==> src/rtl/mem_port_arbiter.sv <==
// Round-robin arbiter sharing one single-port synchronous SRAM between the
// instruction-fetch (I) and load/store (D) ports, with registered SRAM pins.
module mem_port_arbiter #(
    parameter int AW = 7,
    parameter int DW = 32
) (
    input  logic          clk,
    input  logic          rst_n,
    input  logic          i_req,
    input  logic [AW-1:0] i_addr,
    output logic          i_ack,
    input  logic          d_req,
    input  logic          d_we,
    input  logic [AW-1:0] d_addr,
    input  logic [DW-1:0] d_wdata,
    output logic          d_ack,
    output logic [DW-1:0] rdata,
    output logic          stall,
    output logic          mem_cen,
    output logic          mem_wen,
    output logic          mem_oen,
    output logic [AW-1:0] mem_a,
    output logic [DW-1:0] mem_d,
    input  logic [DW-1:0] mem_q
);

    typedef enum logic [1:0] {
        ST_IDLE   = 2'd0,
        ST_ACCESS = 2'd1,
        ST_RESP   = 2'd2
    } state_t;

    localparam logic PORT_I = 1'b0;
    localparam logic PORT_D = 1'b1;

    // When both ports contend, the one not served last wins.
    function automatic logic pick_port(input logic i_r, input logic d_r, input logic last);
        if (i_r && d_r) begin
            return ~last;
        end else if (d_r) begin
            return PORT_D;
        end else begin
            return PORT_I;
        end
    endfunction

    state_t        state_r, state_nxt_s;
    logic          gnt_r, gnt_nxt_s;
    logic          last_r, last_nxt_s;
    logic          is_rd_r, is_rd_nxt_s;
    logic          mem_cen_r, mem_cen_nxt_s;
    logic          mem_wen_r, mem_wen_nxt_s;
    logic          mem_oen_r, mem_oen_nxt_s;
    logic [AW-1:0] mem_a_r, mem_a_nxt_s;
    logic [DW-1:0] mem_d_r, mem_d_nxt_s;

    logic          load_s;
    logic          sel_port_s;
    logic          ld_is_rd_s;
    logic [AW-1:0] ld_addr_s;
    logic [DW-1:0] ld_wdata_s;

    // In RESP only the port that was not just acked may be granted.
    assign sel_port_s = (state_r == ST_RESP) ? ~gnt_r : pick_port(i_req, d_req, last_r);
    assign ld_is_rd_s = sel_port_s ? ~d_we : 1'b1;
    assign ld_addr_s  = sel_port_s ? d_addr : i_addr;
    assign ld_wdata_s = (sel_port_s && d_we) ? d_wdata : {DW{1'b0}};

    // Next-state and next-pin logic for the access sequencer.
    always_comb begin
        load_s        = 1'b0;
        state_nxt_s   = state_r;
        gnt_nxt_s     = gnt_r;
        last_nxt_s    = last_r;
        is_rd_nxt_s   = is_rd_r;
        mem_cen_nxt_s = mem_cen_r;
        mem_wen_nxt_s = mem_wen_r;
        mem_oen_nxt_s = mem_oen_r;
        mem_a_nxt_s   = mem_a_r;
        mem_d_nxt_s   = mem_d_r;
        case (state_r)
            ST_IDLE: begin
                load_s = i_req | d_req;
            end
            ST_ACCESS: begin
                load_s        = 1'b0;
                mem_cen_nxt_s = 1'b1;
                mem_wen_nxt_s = 1'b1;
                mem_oen_nxt_s = ~is_rd_r;
            end
            ST_RESP: begin
                mem_oen_nxt_s = 1'b1;
                load_s        = gnt_r ? i_req : d_req;
            end
            default: begin
                load_s        = 1'b0;
                mem_cen_nxt_s = 1'b1;
                mem_wen_nxt_s = 1'b1;
                mem_oen_nxt_s = 1'b1;
            end
        endcase
        if (load_s) begin
            state_nxt_s   = ST_ACCESS;
            gnt_nxt_s     = sel_port_s;
            last_nxt_s    = sel_port_s;
            is_rd_nxt_s   = ld_is_rd_s;
            mem_cen_nxt_s = 1'b0;
            mem_wen_nxt_s = ld_is_rd_s;
            mem_a_nxt_s   = ld_addr_s;
            mem_d_nxt_s   = ld_wdata_s;
        end else begin
            state_nxt_s = (state_r == ST_ACCESS) ? ST_RESP : ST_IDLE;
        end
    end

    // State and SRAM pin registers; last resets to D so I wins the first contention.
    always_ff @(posedge clk) begin
        if (!rst_n) begin
            state_r   <= ST_IDLE;
            gnt_r     <= PORT_I;
            last_r    <= PORT_D;
            is_rd_r   <= 1'b0;
            mem_cen_r <= 1'b1;
            mem_wen_r <= 1'b1;
            mem_oen_r <= 1'b1;
            mem_a_r   <= {AW{1'b0}};
            mem_d_r   <= {DW{1'b0}};
        end else begin
            state_r   <= state_nxt_s;
            gnt_r     <= gnt_nxt_s;
            last_r    <= last_nxt_s;
            is_rd_r   <= is_rd_nxt_s;
            mem_cen_r <= mem_cen_nxt_s;
            mem_wen_r <= mem_wen_nxt_s;
            mem_oen_r <= mem_oen_nxt_s;
            mem_a_r   <= mem_a_nxt_s;
            mem_d_r   <= mem_d_nxt_s;
        end
    end

    assign mem_cen = mem_cen_r;
    assign mem_wen = mem_wen_r;
    assign mem_oen = mem_oen_r;
    assign mem_a   = mem_a_r;
    assign mem_d   = mem_d_r;

    assign i_ack = (state_r == ST_RESP) && (gnt_r == PORT_I);
    assign d_ack = (state_r == ST_RESP) && (gnt_r == PORT_D);
    assign rdata = ((state_r == ST_RESP) && is_rd_r) ? mem_q : {DW{1'b0}};
    assign stall = (i_req & ~i_ack) | (d_req & ~d_ack);

endmodule

==> config.mk <==
export PLATFORM = ihp-sg13g2
export DESIGN_NAME = mem_port_arbiter
export DESIGN_NICKNAME = d
export VERILOG_FILES = /design/src/rtl/mem_port_arbiter.sv
export SDC_FILE = /design/constraint.sdc
export NUM_CORES = 1
export LEC_CHECK = 0
export BUFFER_PORTS_ARGS = -buffer_cell sg13g2_buf_4
export CAP_MARGIN = 10
export CORE_ASPECT_RATIO = 0.9
export CORE_MARGIN = 20
export CORE_UTILIZATION = 45
export CTS_BUF_LIST = sg13g2_buf_8
export DETAILED_ROUTE_END_ITERATION = 7
export PLACE_DENSITY_LB_ADDON = 0.25
export SETUP_SLACK_MARGIN = 0.5
export SYNTH_ARGS = -nofsm -noshare
export SYNTH_HDL_FRONTEND = slang
export SYNTH_SLANG_ARGS = --single-unit
==> constraint.sdc <==
create_clock -name clk -period 1.1 [get_ports clk]
set_input_delay 0.165 -clock clk [delete_from_list [all_inputs] [get_ports clk]]
set_output_delay 0.165 -clock clk [all_outputs]
set_load 0.005 [all_outputs]
# == Word level (Yosys, flattened, before mapping) ==
# Index checks and enable logic that the tools add are counted.
# classes
bitwise,11
muxes,15
n_eq_ne,3
reduce_logical,8
# ops
op,n
2-to-1 mux 32 bit,2
2-to-1 mux 1 bit,9
2-to-1 mux 7 bit,1
NOT 1 bit,7
logical AND 1 bit,5
one-hot mux 1 bit (2 select lines),2
OR reduction 2 bit,2
bitwise AND 1 bit,2
"== test 2 x 1 -> 1 bit, second input constant",1
"== test 2 bit, second input constant",1
zero test 2 bit,1
2-to-1 mux 2 bit,1
"inequality test 2 x 1 -> 1 bit, second input constant",1
OR 1 bit,2
# totals
output_inout_bits,77
elab_cells,47
regBits,47

# == Depth between registers and ports, before layout ==
# Gate-level depths: netlist of run 1.
# depth
ltp_word,5
mapped_depth,9
depth_no_buf,6

# == Worst setup path after synthesis of run 1 ==
# OpenSTA, ideal clock, no wires.
# synth_path
kind,reg-to-reg
from,register state_r[1]
to,"register mem_a_r[0], in the netlist mem_a[0]"
arrival_ns,0.908
setup_ns,0.119
path_stages_with_launch,7
setup_slack_ns,0.073
synth_period_minus_slack_ns,1.027
t_required_ns,0.981
cell_sequence,dfrbpq_1 -> nor2b_2 -> nor2b_2 -> a21o_2 -> buf_8 -> mux2_1 -> a21o_1
# synth_between
elab_chain_cells,3
elab_cells_between_ends,5
# synth_rtl
element,line,source
from (decl),47,"state_t state_r, state_nxt_s;"
from (signal assigned),129,state_r <= state_nxt_s;
== test 2 bit,"64, 81",
2-to-1 mux 1 bit,64,"assign sel_port_s = (state_r == ST_RESP) ? ~gnt_r : pick_port(i_req, d_req, last_r);"
2-to-1 mux 7 bit,66,assign ld_addr_s = sel_port_s ? d_addr : i_addr;
to (signal assigned),126,mem_a_r <= {AW{1'b0}};
to (signal assigned),136,mem_a_r <= mem_a_nxt_s;
to (decl),54,"logic [AW-1:0] mem_a_r, mem_a_nxt_s;"
# Parallel ways exist; a longest one is shown, timed or not.
# A chain may end at the register's enable or synchronous reset.

# == Worst setup path in the final report of run 1 ==
# layout_path
from,register state_r[1]
to,"register mem_d_r[7], in the netlist mem_d[7]"
# layout_between
elab_chain_cells,4
elab_cells_between_ends,6
# layout_rtl
element,line,source
== test 2 bit,"64, 81",
2-to-1 mux 1 bit,64,
logical AND 1 bit,67,assign ld_wdata_s = (sel_port_s && d_we) ? d_wdata : {DW{1'b0}};
2-to-1 mux 32 bit,67,
to (signal assigned),127,mem_d_r <= {DW{1'b0}};
to (signal assigned),137,mem_d_r <= mem_d_nxt_s;
to (decl),55,"logic [DW-1:0] mem_d_r, mem_d_nxt_s;"
# Parallel ways exist; a longest one is shown, timed or not.

==> results_dict.tcl, run 1 <==
set metrics [dict create \
    synth_cell_types 24 \
    drive_gt1_share_pct 47.6 \
    critical_path_class "reg2reg" \
    hp-start "d_wdata[3]" \
    p_comb_share_pct 17.4 \
    cts_max_level 3 \
    finalSetupViolations 74 \
    synth_area_per_cell_sq_um 16.3 \
    pwr-share-clk_pct 25.9 \
    grt_pass1_vias 2784 \
    seq_power_share_pct 56.8 \
    clk_pin_slew_ps 30 \
    ant_nets 0 \
    syn2layout_area_growth_pct 102 \
    cts_hold_buffers 0 \
    status "finished with violations" \
    worst-path-buf-inv 3 \
    num_io_pins 160 \
    violations "negative setup slack" \
    netlist_instances 257 \
    min_period_ps 1270 \
    synth-seq-cells 47 \
    clkLatencyLatePin_ps 180 \
    gp_congestion 0.553 \
    dp_cells 472 \
    instances_no_fill 553 \
    row_count 23 \
    internal-power_mw 3.50 \
    report.final.slew_viol_count 0 \
    critPathRequiredTime_ps 1120 \
    rsz0062_at_grt "true" \
    die_w_microns 142 \
    tightest_slew_ps 175 \
    leakage_nw 161 \
    tritoncts "built" \
    vias_per_cell 6.16 \
    max_slew_margin_pct 93.0 \
    wire_per_inst_microns 38.6 \
    reg2regPathDepth 8 \
    crit_path_frequent_cell "buf_8" \
    muxShareOfSynthArea_pct 3.02 \
    first_pass_iters 4 \
    layout_setup_ws_ps -173 \
    core_area_sq_um 8810 \
    worstHoldPathType "in2reg" \
    path_cells "buf_4 > nand2b_1 > a21o_1 > a21oi_2 > buf_8 > buf_8 > nand2_1 > o21ai_1" \
    dieArea_sq_um 18700 \
    hold_viol_final 0 \
    drc 0 \
    io_buffers 159 \
    seq_area_frac_synth_pct 54.8 \
    vias 3405 \
    grt_pass1_wl_mm 21.9 \
    initial_core_util_pct 47.7 \
    yosysWarnings 1 \
    die_y_microns 132 \
    critical-path-max-stage-delay_ps 200 \
    diodes 0 \
    synth_comb_area_leader "simple AND/OR/NAND/NOR gates" \
    drv_fanout 0 \
    cpMaxStageDelayCell "dfrbpq_2" \
    cts-buffers-inserted 9 \
    startpoint_type "flop" \
    antenna_found_initial 0 \
    layout.nets 631 \
    fmax_ghz 0.786 \
    grt.overflow.total 0 \
    design_area_sq_um 8480 \
    placed_area_sq_um 6910 \
    startpoint "state_r[1]" \
    synth_xor_area_share_pct 0 \
    rr_startpoint "state_r[1]" \
    power_density_nw_per_um2 514 \
    synth-simple-area-share_pct 19.6 \
    cts_sinks 47 \
    maxCapViolCount 0 \
    clockBufferDepth 2 \
    crit_arrival_ps 1290 \
    min_period_over_period_pct 116 \
    synth_compound_area_share_pct 13.2 \
    top_layer "Metal5" \
    dr.first_iter.drc_count 398 \
    metal3_length_mm 7.85 \
    root_buffer "buf_8" \
    p_sw_share_pct 19.6 \
    wl_metal4_mm 2.92 \
    cpLargestDelayFamily "compound AO/OA/AOI/OAI gates" \
    ir_drop_mv 6.20 \
    drt-total-wl_mm 21.4 \
    whs_path_depth 3 \
    crit_fanout 8 \
    clock_skew_ps 2.59 \
    tapCellCount 0 \
    syn_area_sq_um 4200 \
    cp.depth 8 \
    p_sw_uw 856 \
    grt_max_degree 9 \
    grt_use_total_pct 10.9 \
    endpoint_kind "flop" \
    power_mw 4.36 \
    wl_metal2_mm 10.6 \
    hpwl_mm 10.4 \
]
-- sequential cells by signal, summed over array words and instances, names as in the netlist --
| signal | flops |
|---|---|
| mem_cen | 1 |
| is_rd_r | 1 |
| mem_a | 7 |
| state_r | 2 |
| mem_d | 32 |
| mem_oen | 1 |
| mem_wen | 1 |
| gnt_r | 1 |
| last_r | 1 |
-- cells in the final DEF, fill, tap and decap left out, drive strengths merged --
cell	count
nor3	1
nor2	4
o21ai	38
and2	45
nand2b	4
nand3	2
dfrbpq	47
nor2b	4
a21o	10
buf	257
tiehi	47
a22oi	1
mux2	7
nand2	36
inv	42
and3	1
a21oi	7
-- power by group through the flow --
stage | clock, mW | sequential [mW] | combinational [mW]
after CTS | 1.07 | 2.46 | 0.610
final | 1.13 | 2.47 | 0.757
after global routing | 1.18 | 2.48 | 0.789
after floorplan | 0 | 2.45 | 0.202
after detailed placement | 0 | 2.46 | 0.501
after global placement | 0 | 2.45 | 0.490
-- metrics by stage --
stage	setup TNS [ps]	util (%)	setup WS (ps)	hold WS, ps
3_5_place_dp	-214	78.5	-32.0	280
5_1_grt	-10040	96.4	-268	161
2_1_floorplan	0	-	113	230
3_3_place_gp	0	78.5	28.7	275
6_report	-7500	96.4	-173	172
4_1_cts	-678	91.6	-35.3	152
-- path summary, 6_finish.rpt --
kind / end / slack (ps)
worst max-delay path: mem_d[7] / -170
worst min-delay path: mem_d[3] / 170
worst max register to register: mem_d[7] / -170
worst min register to register: mem_d[4] / 330
-- timing repair --
action	in CTS	in global routing
endpoints found under the hold margin	0	0
setup buffers	42	23
pin swaps	5	15
setup endpoints to repair	123	124
gates resized for setup	109	42
-- worst register-to-register path, stage delays in order (launching register included) --
cell,delay (ps)
dfrbpq_2,200
buf_4,120
nand2b_1,80
a21o_1,160
a21oi_2,170
buf_8,130
buf_8,80
nand2_1,80
o21ai_1,90
-- cell type report --
class / instances / area [sq um]
Clock buffer: 9 / 212
Clock inverter: 7 / 38.1
Fill cell: 117 / 321
Inverter: 35 / 196
Multi-Input combinational cell: 160 / 1560
Sequential cell: 47 / 2380
Tie cell: 47 / 341
Timing Repair Buffer: 248 / 3760
-- cells by family (layout without fill, tap and decap cells) --
group,Yosys count,after routing
flip-flops,47,47
multiplexers,7,7
other,1,47
buffers and inverters,49,299
AND/OR/NAND/NOR,97,97
AO/OA/AOI/OAI,56,56
-- metal layers --
layer,vias to the layer above,track usage (%)
Metal1,1385,-
Metal2,1685,29.1
Metal3,333,15.8
Metal4,2,0.222
Metal5,-,0
-- synth_stat cells --
cell type	number	area [sq um]
nor3_1	1	9.07
a21o_2	1	14.5
nor2b_2	2	25.4
buf_1	8	58.1
nor2_1	4	29.0
o21ai_1	38	345
buf_4	1	14.5
mux2_1	7	127
a21oi_1	6	54.4
and2_1	45	408
dfrbpq_1	47	2300
nand2_1	36	261
inv_1	34	185
nand2b_1	3	27.2
tiehi	1	7.26
nor2b_1	2	18.1
a21oi_2	1	14.5
a21o_1	9	114
and3_1	1	12.7
nand2b_2	1	14.5
inv_4	1	10.9
a22oi_1	1	10.8
buf_8	5	118
nand3_1	2	18.1
Note: power is estimated with default switching activity, not from simulation.
==> inputs of run 2 (changes only) <==
==> constraint.sdc (replaced) <==
create_clock -name clk -period 1.4 [get_ports clk]
set_input_delay 0.21 -clock clk [delete_from_list [all_inputs] [get_ports clk]]
set_output_delay 0.21 -clock clk [all_outputs]
set_load 0.005 [all_outputs]
==> results_dict.tcl, run 2 (synthesis gave the netlist of run 1 again) <==
set metrics [dict create \
    pwr-share-clk_pct 24.9 \
    report.final.slew_viol_count 0 \
    p_sw_uw 551 \
    root_buffer "buf_8" \
    ant_nets 0 \
    rsz0062_at_grt "true" \
    drive_gt1_share_pct 44.4 \
    core_area_sq_um 8810 \
    p_sw_share_pct 17.0 \
    critical-path-max-stage-delay_ps 190 \
    cpLargestDelayFamily "simple AND/OR/NAND/NOR gates" \
    p_comb_share_pct 15.8 \
    diodes 0 \
    crit_arrival_ps 1360 \
    drc 0 \
    row_count 23 \
    internal-power_mw 2.68 \
    die_y_microns 132 \
    cts_sinks 47 \
    hpwl_mm 10.5 \
    path_cells "nor2b_2 > buf_1 > nor2b_2 > a21o_2 > nand3_1 > buf_1 > buf_2 > buf_8 > o21ai_1" \
    tritoncts "built" \
    clk_pin_slew_ps 30 \
    wire_per_inst_microns 30.4 \
    dr.first_iter.drc_count 227 \
    startpoint_type "flop" \
    die_w_microns 142 \
    tapCellCount 0 \
    final_cell_mix "buf_4, tiehi, buf_8, dfrbpq_1, and2_1" \
    status "complete, no violations" \
    cpMaxStageDelayCell "dfrbpq_2" \
    min_period_over_period_pct 94.3 \
    dieArea_sq_um 18700 \
    layout.nets 593 \
    clkLatencyLatePin_ps 170 \
    io_buffers 159 \
    grt_pass1_wl_mm 20.2 \
    layout_commonest_cell "buf_4" \
    largest_reg_flops 32 \
    grt_pass1_vias 2584 \
    vias 2713 \
    first_pass_iters 5 \
    seq_power_share_pct 59.2 \
    clock_skew_ps 2.69 \
    grt_max_degree 9 \
    cts-buffers-inserted 9 \
    drv_fanout 0 \
    critPathRequiredTime_ps 1440 \
    finalSetupTns_ps 0 \
    tightest_slew_ps 145 \
    grt.overflow.total 0 \
    vias_per_cell 5.33 \
    ir_drop_mv 10.5 \
    initial_core_util_pct 47.7 \
    maxCapViolCount 0 \
    drt-total-wl_mm 15.5 \
    num_io_pins 160 \
    clockBufferDepth 2 \
    critical_path_class "reg2reg" \
    power_mw 3.24 \
    fmax_ghz 0.757 \
    crit_fanout 4 \
    worst-path-buf-inv 4 \
    hold_viol_final 0 \
    antenna_found_initial 0 \
    power_density_nw_per_um2 409 \
    leakage_nw 167 \
    max_slew_margin_pct 94.2 \
    syn2layout_area_growth_pct 88.3 \
    grt_use_total_pct 9.95 \
    min_period_ps 1320 \
    worstHoldPathType "in2reg" \
    cts_max_level 3 \
    gp_congestion 0.554 \
    finalSetupViolations 0 \
    endpoint_kind "flop" \
]
==> run 2: final cells by class <==
| type | count | area [sq um] |
|---|---|---|
| clock inverter | 1 | 5.44 |
| multi-input combinational | 160 | 1550 |
| inverter | 35 | 196 |
| timing repair buffer | 210 | 3290 |
| fill | 226 | 896 |
| sequential | 47 | 2310 |
| tie | 47 | 341 |
| clock buffer | 9 | 212 |
==> run 2: per-stage QoR <==
stage                     area, sq um  cells  hold WS, ps  utilization, %  setup slack (ps)
after floorplan                  4600    303          270               -               408
after global placement           6850    471          275            77.8               182
after detailed placement         6850    471          280            77.8               144
after CTS                        7610    501          200            86.4               232
after global routing             7910    509          196            89.8              27.7
final                            7910    509          208            89.8              79.6
==> run 2: final timing paths <==
kind,slack (ps),depth (start not counted),startpoint,end
setup / recovery,80,9,state_r[1],mem_d[14]
hold / removal,210,3,d_wdata[22],mem_d[22]
setup reg to reg,80,9,state_r[1],mem_d[14]
hold reg to reg,280,2,mem_d[31],mem_d[31]
==> run 2: power groups by stage <==
stage          clock (mW)  combinational (mW)  sequential, mW
2_1_floorplan           0               0.155            1.92
3_3_place_gp            0               0.376            1.93
3_5_place_dp            0               0.383            1.93
4_1_cts             0.808               0.448            1.91
5_1_grt             0.867               0.542            1.92
6_report            0.807               0.512            1.92
==> run 2: layer usage <==
| metal | track usage, % | up-vias | wire length (microns) |
|---|---|---|---|
| Metal1 | - | 1309 | - |
| Metal2 | 26.1 | 1270 | 8270 |
| Metal3 | 14.9 | 132 | 6290 |
| Metal4 | 0 | 2 | 895 |
| Metal5 | 0 | - | 5 |
==> run 2: worst min-delay path: stages <==
cell and delay (ps):
buf_4 60, inv_1 30, o21ai_1 50
==> run 2: timing repair <==
action	in CTS	in global routing
hold endpoints to repair	0	0
setup buffers	20	8
pin swaps	37	20
hold buffers	0	0
gates resized for setup	60	36
endpoints found under the setup margin	78	79
gates cloned	0	0
==> inputs of run 3 (changes only) <==
--- a/config.mk
+++ b/config.mk
@@ -5,6 +5,7 @@
 export SDC_FILE = /design/constraint.sdc
 export NUM_CORES = 1
 export LEC_CHECK = 0
+export ABC_AREA = 1
 export BUFFER_PORTS_ARGS = -buffer_cell sg13g2_buf_4
 export CAP_MARGIN = 10
 export CORE_ASPECT_RATIO = 0.9
==> results_dict.tcl, run 3 <==
set metrics [dict create \
    status "complete, no violations" \
    synth-seq-cells 47 \
    wl_metal2_mm 8.73 \
    wl_metal4_mm 1.14 \
    drive_gt1_share_pct 50.9 \
    synth_top_area_cell "dfrbpq_1" \
    crit_path_end "mem_d[26]" \
    clock_skew_ps 3.21 \
    leakage_nw 154 \
    die_y_microns 132 \
    antenna_found_initial 0 \
    core_area_sq_um 8890 \
    cp.depth 7 \
    regToRegSetupSlack_ps 230 \
    finalSetupViolations 0 \
    grt_use_total_pct 10.3 \
    cpLargestDelayFamily "simple AND/OR/NAND/NOR gates" \
    power_density_nw_per_um2 416 \
    rr_endpoint "mem_d[26]" \
    ant_nets 0 \
    hpwl_mm 11.4 \
    gp_congestion 0.567 \
    rr_startpoint "state_r[1]" \
    row_count 23 \
    grt_max_degree 9 \
    crit_fanout 8 \
    finalSetupTns_ps 0 \
    startpoint_type "flop" \
    synth_area_per_cell_sq_um 15.3 \
    synth.top_cell.area_share_pct 54.1 \
    tritoncts "built" \
    syn_area_sq_um 4250 \
    hold_viol_final 0 \
    drc 0 \
    final_cell_mix "buf_4, nand2_1, tiehi, nand3_1, dfrbpq_1" \
    yosysWarnings 1 \
    min_period_over_period_pct 83.3 \
    report.final.slew_viol_count 0 \
    startpoint "state_r[1]" \
    grt_pass1_wl_mm 21.0 \
    n_fill_cell 253 \
    tightest_slew_ps 184 \
    critical_path_class "reg2reg" \
    critPathRequiredTime_ps 1450 \
    yosys-top-cells-count "nand2_1, dfrbpq_1, nand3_1" \
    crit_arrival_ps 1220 \
    dr.first_iter.drc_count 233 \
    min_period_ps 1170 \
    diodes 0 \
    layout_commonest_cell "buf_4" \
    netlist_top_cells_area "dfrbpq_1, nand2_1, nand3_1" \
    rsz0062_at_grt "true" \
    root_buffer "buf_8" \
    vias 2896 \
    reg2regPathDepth 7 \
    cts_sinks 47 \
    synth_ff_type "dfrbpq_1" \
    largest_reg_flops 32 \
    utilization_pct 90.2 \
    vias_per_cell 5.32 \
    metal3_length_mm 6.95 \
    dp_cells 493 \
    cts_max_level 3 \
    drt-total-wl_mm 16.8 \
    critical-path-max-stage-delay_ps 220 \
    io_buffers 159 \
    ir_drop_mv 7.15 \
    maxCapViolCount 0 \
    clkLatencyLatePin_ps 170 \
    first_pass_iters 4 \
    max_slew_margin_pct 92.7 \
    netlist_instances 278 \
    instances_no_fill 544 \
    hp-start "rst_n" \
    cpMaxStageDelayCell "dfrbpq_2" \
    wire_per_inst_microns 30.9 \
    dieArea_sq_um 18800 \
    hold_slack_ps 203 \
    num_io_pins 160 \
    crit_path_frequent_cell "nand3_1" \
    clk_pin_slew_ps 30 \
    syn2layout_area_growth_pct 88.4 \
    fmax_ghz 0.857 \
    layout.nets 622 \
    endpoint_kind "flop" \
    cts-buffers-inserted 9 \
    yosysMostFrequentCell "nand2_1" \
    drv_fanout 0 \
    tapCellCount 0 \
    die_w_microns 142 \
    worst-path-buf-inv 2 \
    initial_core_util_pct 47.9 \
    path_cells "buf_8 > nand2_2 > nand3_1 > a21oi_2 > buf_4 > nand3_1 > nand2_1" \
    power_mw 3.33 \
    grt.overflow.total 0 \
    clockBufferDepth 2 \
    seq_area_frac_synth_pct 54.1 \
    worstHoldPathType "in2reg" \
    grt_pass1_vias 2773 \
    synth_cell_types 20 \
]
run 3: changes by cell type after synthesis, moves of 4 or more:
cell and delta:
nand2_1 +73, mux2_1 -7, o21ai_1 -35, a21o_1 -9
buf_1 -4, nand3_1 +42, buf_4 +4, nor2b_1 +30
and2_1 -45, buf_2 +5, inv_1 -27
run 3: worst min path at each step:
stage / endpoint / slack (ps) / depth (start not counted)
global placement: mem_d[1] / 280 / 2
finish: last_r / 200 / 2
detailed placement: mem_d[1] / 290 / 2
CTS: mem_d[8] / 190 / 3
global route: mem_d[19] / 190 / 3
floorplan: mem_d[4] / 280 / 2
run 3: kinds of logic (layout without fill, tap and decap cells):
kind of cell | Yosys count | count (layout) | share of synthesized area, %
buf+inv | 25 | 245 | 6.27
simple gates | 196 | 196 | 37.3
compound gates | 9 | 9 | 2.17
flops | 47 | 47 | 54.1
other cells | 1 | 47 | 0.171
run 3: layout make-up:
| class | count | area (sq um) | area share [%] |
|---|---|---|---|
| clock inverter | 7 | 38.1 | 0.475 |
| inverter | 8 | 59.9 | 0.747 |
| timing repair buffer | 221 | 3170 | 39.5 |
| tie | 47 | 341 | 4.26 |
| sequential | 47 | 2310 | 28.8 |
| clock buffer | 9 | 212 | 2.65 |
| multi-input combinational | 205 | 1890 | 23.5 |
run 3: stage by stage:
stage                     worst slack [ps]  cell area [sq um]
after global placement                 283               6900
after global routing                   160               8010
after floorplan                        457               4590
final                                  234               8010
after CTS                              310               7670
after detailed placement               194               6900
run 3: report_power, final:
part	total, mW	internal (mW)	switching, mW
Combinational	0.556	0.328	0.228
Sequential	1.92	1.89	0.0318
Clock	0.855	0.488	0.367
run 3: metal layers:
| layer | global-route usage (%) | part of all wire [%] | up-vias |
|---|---|---|---|
| Metal5 | 0 | 0 | - |
| Metal4 | 0.342 | 6.8 | 0 |
| Metal3 | 16.6 | 41 | 143 |
| Metal2 | 25.4 | 52 | 1349 |
| Metal1 | - | - | 1404 |
run 3: repair_timing:
action                     in CTS  in global routing
hold buffers                    0                  0
resized for setup              72                 58
cloned                          0                  0
setup endpoints to repair      80                 81
setup buffers                  28                  7
hold endpoints to repair        0                  0
pin swaps                       7                 17
